File: src/rtl/stream_mux_pkg.sv
// Shared types for the two-input stream merge: source index enum and default payload width.
package stream_mux_pkg;

    localparam int unsigned DATA_W_DEFAULT = 8;

    typedef enum logic {
        SRC_IN0 = 1'b0,
        SRC_IN1 = 1'b1
    } src_t;

endpackage

File: src/rtl/rr_arb2.sv
// Two-way round-robin arbiter holding grant priority and the optional packet lock.
// ARB_PKT_LOCK_EN keeps a source granted from its first beat until its last beat.
module rr_arb2
    import stream_mux_pkg::*;
(
    input  logic       clk_i,
    input  logic       rst_i,
    input  logic [1:0] valid_i,
    input  logic [1:0] last_i,
    input  logic       load_i,
    input  logic       transfer_i,
    output src_t       grant_o
);

    src_t prio_q, prio_d;
    src_t other;
    logic granted_last;
    logic lock_on;
    src_t lock_src;

    always_comb begin
        if (lock_on) begin
            grant_o = lock_src;
        end else if (valid_i[0] && valid_i[1]) begin
            grant_o = prio_q;
        end else if (valid_i[0]) begin
            grant_o = SRC_IN0;
        end else if (valid_i[1]) begin
            grant_o = SRC_IN1;
        end else begin
            grant_o = prio_q;
        end
    end

    assign other        = (grant_o == SRC_IN0) ? SRC_IN1 : SRC_IN0;
    assign granted_last = (grant_o == SRC_IN1) ? last_i[1] : last_i[0];

`ifdef ARB_PKT_LOCK_EN
    logic lock_q, lock_d;
    src_t lock_src_q, lock_src_d;

    assign lock_on  = lock_q;
    assign lock_src = lock_src_q;

    // Priority only rotates at packet boundaries so packets never interleave.
    always_comb begin
        prio_d     = prio_q;
        lock_d     = lock_q;
        lock_src_d = lock_src_q;
        if (transfer_i && load_i) begin
            if (granted_last) begin
                lock_d = 1'b0;
                prio_d = other;
            end else begin
                lock_d     = 1'b1;
                lock_src_d = grant_o;
            end
        end
    end

    always_ff @(posedge clk_i) begin
        if (rst_i) begin
            prio_q     <= SRC_IN0;
            lock_q     <= 1'b0;
            lock_src_q <= SRC_IN0;
        end else begin
            prio_q     <= prio_d;
            lock_q     <= lock_d;
            lock_src_q <= lock_src_d;
        end
    end
`else
    logic unused_last;

    assign lock_on     = 1'b0;
    assign lock_src    = SRC_IN0;
    assign unused_last = granted_last;

    always_comb begin
        prio_d = prio_q;
        if (transfer_i && load_i) begin
            prio_d = other;
        end
    end

    always_ff @(posedge clk_i) begin
        if (rst_i) begin
            prio_q <= SRC_IN0;
        end else begin
            prio_q <= prio_d;
        end
    end
`endif

endmodule

File: src/rtl/stream_mux2_1_rr.sv
// Round-robin merge of two valid/ready streams into one registered output tagged with its source.
// Define ARB_PKT_LOCK_EN to arbitrate per packet instead of per beat.
module stream_mux2_1_rr
    import stream_mux_pkg::*;
#(
    parameter int unsigned DATA_W = DATA_W_DEFAULT
) (
    input  logic              clk,
    input  logic              rst,
    input  logic              in0_valid,
    output logic              in0_ready,
    input  logic [DATA_W-1:0] in0_data,
    input  logic              in0_last,
    input  logic              in1_valid,
    output logic              in1_ready,
    input  logic [DATA_W-1:0] in1_data,
    input  logic              in1_last,
    output logic              out_valid,
    input  logic              out_ready,
    output logic [DATA_W-1:0] out_data,
    output logic              out_last,
    output logic              out_src
);

    logic              load;
    logic              transfer;
    src_t              grant;
    logic              out_valid_q, out_valid_d;
    logic [DATA_W-1:0] out_data_q, out_data_d;
    logic              out_last_q, out_last_d;
    src_t              out_src_q, out_src_d;

    // Slot is free or its beat leaves this cycle, so a new beat may enter.
    assign load      = !out_valid_q || out_ready;
    assign in0_ready = load && (grant == SRC_IN0);
    assign in1_ready = load && (grant == SRC_IN1);
    assign transfer  = (in0_valid && in0_ready) || (in1_valid && in1_ready);

    rr_arb2 u_arb (
        .clk_i      (clk),
        .rst_i      (rst),
        .valid_i    ({in1_valid, in0_valid}),
        .last_i     ({in1_last, in0_last}),
        .load_i     (load),
        .transfer_i (transfer),
        .grant_o    (grant)
    );

    always_comb begin
        out_valid_d = out_valid_q;
        out_data_d  = out_data_q;
        out_last_d  = out_last_q;
        out_src_d   = out_src_q;
        if (transfer) begin
            out_valid_d = 1'b1;
            out_src_d   = grant;
            out_data_d  = (grant == SRC_IN1) ? in1_data : in0_data;
            out_last_d  = (grant == SRC_IN1) ? in1_last : in0_last;
        end else if (out_ready) begin
            out_valid_d = 1'b0;
        end
    end

    always_ff @(posedge clk) begin
        if (rst) begin
            out_valid_q <= 1'b0;
            out_data_q  <= '0;
            out_last_q  <= 1'b0;
            out_src_q   <= SRC_IN0;
        end else begin
            out_valid_q <= out_valid_d;
            out_data_q  <= out_data_d;
            out_last_q  <= out_last_d;
            out_src_q   <= out_src_d;
        end
    end

    assign out_valid = out_valid_q;
    assign out_data  = out_data_q;
    assign out_last  = out_last_q;
    assign out_src   = out_src_q;

endmodule

File: config.mk
export PLATFORM = ihp-sg13g2
export DESIGN_NAME = stream_mux2_1_rr
export DESIGN_NICKNAME = d
export VERILOG_FILES = /design/src/rtl/stream_mux_pkg.sv /design/src/rtl/rr_arb2.sv /design/src/rtl/stream_mux2_1_rr.sv
export SDC_FILE = /design/constraint.sdc
export NUM_CORES = 1
export LEC_CHECK = 0
export BUFFER_PORTS_ARGS = -buffer_cell sg13g2_buf_2
export CORE_AREA = 20 20 83 86
export CTS_BUF_LIST = sg13g2_buf_16
export DETAILED_ROUTE_END_ITERATION = 10
export DIE_AREA = 0 0 103 106
export GPL_TIMING_DRIVEN = 0
export PLACE_DENSITY = 0.65
export RECOVER_POWER = 100
export SLEW_MARGIN = 10
export SYNTH_ARGS = -nofsm -noshare
export SYNTH_HDL_FRONTEND = slang
export SYNTH_SLANG_ARGS = --single-unit
File: constraint.sdc
create_clock -name clk -period 0.8 [get_ports clk]
set_input_delay 0.2 -clock clk [delete_from_list [all_inputs] [get_ports clk]]
set_output_delay 0.2 -clock clk [all_outputs]
set_load 0.05 [all_outputs]
==> flow_summary.ini, run 1 <==
[place]
pre_cts_ws_ps = -468
port_buffers = 35
hpwlAfterDp_mm = 2.55
gp_congestion = 0.524
post-place-cells = 123

[finish]
layout-drive-gt1-share_pct = 46.0
instances_no_fill = 137
area_growth_pct = 77.0
post-route-util_pct = 58.8
nets = 161
diodes = 0

[die]
fp.dieW_microns = 103
die_h_microns = 106
dieArea_sq_mm = 0.0109
core_area_sq_mm = 0.00377
std_cell_rows = 16
io_pins = 36
initial_core_util_pct = 33.2
nWellTaps = 0

[power]
combinationalPowerShare_pct = 25.1
max-vdd-ir-drop_uv = 7360
p_leak_nw = 120
pwr-share-clk_pct = 33.5
p_total_w = 0.00217
p_seq_share_pct = 41.4
netSwitchingFraction_pct = 21.4
power.switching_w = 0.000465
powerDensity_mw_per_mm2 = 978
p_int_w = 0.00171

[job]
cap_violations = 0

[route]
drc = 0
num_vias = 682
drt_first_pass_iters = 4
drtIter0Drc = 35
wl_per_cell_microns = 25.0
vias_per_cell = 4.98
drt_wl_total_mm = 3.43
drtAntennaViolNets = 0

[yosys]
synth_cell_types = 19
synth.top_cells.by_area = dfrbpq_1 47%, a221oi_1 10%, a21oi_2 9.3%
synth_area_sq_mm = 0.00125
synth_flop_cell = dfrbpq_1
synth_commonest_cells = 12 x dfrbpq_1, 10 x inv_1, 10 x nand2_1
yosys_warnings = 1
synth_most_common_cell = dfrbpq_1
ys_seq_elements = 12
netlist.area_leader.share_pct = 46.9
synth_top_cell_by_area = dfrbpq_1
ys_seq_area_share_pct = 46.9
syn_inst = 72
synth_area_per_cell_sq_um = 17.4

[timing]
rsz0062_at_grt = yes
fin_skew_ps = 1.49
drv_fanout = 0
tns_ps = -1700
fin_ws_ps = -201
tightest_slew_ps = 233
slew_violations = 0
period_share_pct = 125
slew_headroom_pct = 90.7
period_minus_slack_ps = 1000
finalHoldViolations = 0
timing.fmax_mhz = 999
finalSetupViolCount = 13

[critical_path]
cp-end-kind = primary output
required_ps = 600
critical_path_class = input pin to primary output
worstPathMaxFanout = 3
setup.worst_path.start_class = input pin
cp.arrival_ps = 800

[clock_network]
cts_hold_buf = 0
clock-sinks = 12
cts_buffer_depth = 2
clockRootBuffer = buf_16
clk_pin_slew_ps = 20
cts_tree = done
numCtsBuffers = 3
h-tree-depth = 1
clkLatencyLatePin_ps = 120

[grt]
grt_overflow = 0
antenna_found_initial = 0
grt_pass1_wl_mm = 5.28
grt_util_metal3_pct = 7.41
grtUsagemetal2_pct = 11.5
grt_pass1_vias = 795
busiest_layer = Metal2
grt.metal4_usage_pct = 0.0460
track_usage_pct = 4.59
grt_max_degree = 9

[worst_hold_path]
min_path_type = input pin to register

[outcome]
status = complete, but fails checks
violations = setup timing
## kinds of logic after synthesis
logic type	count (synthesis)	synth area share, %
compound gates	22	23.6
simple gates	21	13.6
buf+inv	16	15.3
flops	12	46.9
other cells	1	0.579
## registers in the layout (all words and copies together), names as in the netlist
register	flops
u_arb.prio_q	1
out_last	1
out_src	1
out_valid	1
out_data	8
## placed cells by master, fill, tap and decap left out
master,synthesis,layout
buf_2,0,21
dfrbpq_1,12,10
nor2b_2,1,2
nor2b_1,2,1
tiehi,1,12
nand2_1,10,5
buf_16,1,10
nand2_2,0,5
or2_2,1,1
nor2_1,4,2
a21oi_2,8,12
a221oi_1,9,9
nand2b_1,1,1
buf_1,1,21
inv_1,10,11
buf_8,3,7
nor2_2,0,2
a21o_2,0,1
and2_1,1,1
or2_1,1,1
dfrbpq_2,0,2
## path summary, 6_finish.rpt
path / depth (start not counted) / from / endpoint / slack [ps]
hold reg to reg: 2 / out_data[1]$_SDFFE_PP0P_ / out_data[1]$_SDFFE_PP0P_ / 300
setup / recovery: 8 / in1_valid / in1_ready / -200
hold / removal: 3 / in0_data[4] / out_data[4]$_SDFFE_PP0P_ / 250
setup reg to reg: 7 / out_valid$_SDFFE_PP0P_ / out_data[0]$_SDFFE_PP0P_ / -120
## final cells by class
type	count	area (sq um)
multi-input combinational	43	519
clock buffer	3	136
fill	211	1550
sequential	12	591
inverter	10	54.4
buffer	5	145
timing repair buffer	51	680
tie	12	87.1
clock inverter	1	5.44
## repair_timing
action	CTS	global route
endpoints found under the setup margin	13	13
gates cloned	0	0
resized for setup	28	9
pin swaps	11	9
setup buffers	11	0
## critical path: stages
cell and delay [ps]:
buf_16 60, nand2b_1 80, buf_1 80, a21oi_2 90
buf_8 100, buf_16 70, nor2_2 30, buf_8 90
## power by group through the flow
stage / Sequential [W] / Combinational, W / Clock (W)
6_report: 0.000900 / 0.000544 / 0.000727
5_1_grt: 0.000904 / 0.000579 / 0.000754
4_1_cts: 0.000899 / 0.000540 / 0.000736
3_5_place_dp: 0.000903 / 0.000404 / 0
3_3_place_gp: 0.000902 / 0.000388 / 0
2_1_floorplan: 0.000984 / 0.000191 / 0
## through the flow
stage | instance area (sq um) | hold WS (ps)
CTS | 2210 | 216
global placement | 1680 | 291
floorplan | 1370 | 256
finish | 2220 | 252
detailed placement | 1720 | 293
global route | 2220 | 263
## metal layers
metal / vias up / part of all wire [%] / wire length (microns)
Metal4: 0 / 1.5 / 53
Metal1: 373 / - / -
Metal3: 12 / 47 / 1630
Metal2: 297 / 51 / 1750
Metal5: - / 0 / 0
Note: power is estimated with default switching activity, not from simulation.
==> run 2, diff against run 1 <==
--- a/config.mk
+++ b/config.mk
@@ -13,6 +13,7 @@
 export GPL_TIMING_DRIVEN = 0
 export PLACE_DENSITY = 0.65
 export RECOVER_POWER = 100
+export SETUP_SLACK_MARGIN = 0.4
 export SLEW_MARGIN = 10
 export SYNTH_ARGS = -nofsm -noshare
 export SYNTH_HDL_FRONTEND = slang
==> run 2 against run 1 <==
Compared with the run above:
- the flow still finishes with violations (setup timing)
- routed wire length increased by 7.3%
- critical path depth did not move
- sequential share of layout area fell by 2.0 points
- fmax shrank 0.65%
- largest cell class unchanged
- highest routed layer unchanged
==> flow_summary.ini, run 2 (synthesized netlist as in run 1, its figures left out) <==
[outcome]
status = complete, but fails checks
violations = setup timing

[critical_path]
cp_slowest_cell = buf_8
r2r-end = out_data[5]$_SDFFE_PP0P_
critPathMaxStageDelay_ps = 100
crit_chain = buf_16, nand2b_1, buf_1, a21oi_2, buf_8, buf_16, nor2_2, buf_8
r2r_slack_ps = -150
critical_path_class = input pin to primary output
cp-end-kind = primary output
r2r_cells = 7
regToRegStartpoint = out_valid$_SDFFE_PP0P_
setup.worst_path.start_class = input pin
worstPathMaxFanout = 7
cp.arrival_ps = 810
required_ps = 600

[route]
vias_per_cell = 5.15
drt_first_pass_iters = 4
wl_metal4_microns = 56
drtAntennaViolNets = 0
drt_wl_total_mm = 3.68
drtIter0Drc = 29
wl_metal3_mm = 1.63
num_vias = 767
drc = 0
wl_per_cell_microns = 24.7
wl_metal2_mm = 1.99

[timing]
rsz0062_at_grt = yes
fin_ws_ps = -208
finalHoldViolations = 0
slew_headroom_pct = 90.8
period_minus_slack_ps = 1010
timing.fmax_mhz = 992
fin_skew_ps = 0.804
slew_violations = 0
tightest_slew_ps = 230
hold_ws_ps = 218
tns_ps = -1620
period_share_pct = 126
finalSetupViolCount = 13
drv_fanout = 0

[clock_network]
clk_pin_slew_ps = 20
cts_tree = done
clock-sinks = 12
cts_hold_buf = 0
numCtsBuffers = 3
clockRootBuffer = buf_16
h-tree-depth = 1
cts_buffer_depth = 2
clkLatencyLatePin_ps = 120

[die]
core_area_sq_mm = 0.00377
fp.dieW_microns = 103
nWellTaps = 0
io_pins = 36
std_cell_rows = 16
initial_core_util_pct = 33.2
dieArea_sq_mm = 0.0109
die_h_microns = 106

[place]
gp_congestion = 0.509
hpwlAfterDp_mm = 2.61
placed_cell_area_sq_mm = 0.00174
pre_cts_ws_ps = -455
port_buffers = 35

[worst_hold_path]
holdPathEnd = out_data[7]$_SDFFE_PP0P_
hold_path_depth = 2
hold_start = rst
min_path_type = input pin to register

[power]
p_total_w = 0.00229
powerDensity_mw_per_mm2 = 925
p_leak_nw = 113
max-vdd-ir-drop_uv = 4930

[finish]
layout_common_cells = 25 x buf_2, 23 x buf_1
diodes = 0
stdcell_area_sq_mm = 0.00247
area_growth_pct = 97.1
fillers = 175
largest_reg_flops = 8
nets = 173
final_common_cell = buf_2
layout-drive-gt1-share_pct = 55.0

[grt]
grt_overflow = 0
antenna_found_initial = 0
grt_pass1_wl_mm = 5.45
grt_max_degree = 9
grt_pass1_vias = 800
track_usage_pct = 4.77

[job]
cap_violations = 0
## run 2: cell types whose count changed in the layout (fill, tap and decap cells not counted), sizes merged
cell / previous run / this run
buf: 59 / 71
## run 2: final cells by class
type	instances	area [sq um]	area share [%]
clock inverter	1	5.44	0.220
timing repair buffer	62	893	36.1
sequential	12	610	24.7
tie	12	87.1	3.52
multi-input combinational	43	517	20.9
buffer	6	169	6.83
clock buffer	3	136	5.51
inverter	10	54.4	2.20
## run 2: where the power goes
group	total, W	switching (W)	internal, W
combinational	0.000627	0.000288	0.000339
clock	0.000747	0.000197	0.000550
sequential	0.000912	0.0000170	0.000895
## run 2: critical path: cells and delay by family
family	cells	cell delay, ps
buffers and inverters	5	400
AOI/OAI and AO/OA	1	90
and+or+nand+nor	2	120
## run 2: how the worst max path moves through the flow
stage / from / end / slack (ps) / depth (start not counted)
after global placement: in1_valid / in0_ready / -220 / 6
after detailed placement: in1_valid / in0_ready / -450 / 7
final: in1_valid / in1_ready / -210 / 8
after floorplan: out_valid$_SDFFE_PP0P_ / out_data[0]$_SDFFE_PP0P_ / -130 / 6
after CTS: in1_valid / in0_ready / -210 / 7
after global routing: in1_valid / in1_ready / -250 / 8
## run 2: metal layers
layer	GRT usage (%)	vias to the layer above	share of wire, %
Metal1	-	395	-
Metal2	12.6	360	54
Metal3	7.24	12	44
Metal4	0.0460	0	1.5
Metal5	0	-	0
## run 2: timing repair
action,in CTS,in global routing
cloned,0,0
pin swaps,9,12
endpoints found under the setup margin,25,25
resized for setup,56,15
setup buffers,15,7
## run 2: metrics by stage
stage	utilization, %	cells
after CTS	65.5	142
final	65.5	149
after global placement	45.1	118
after detailed placement	46.1	123
after floorplan	-	83
after global routing	65.5	149
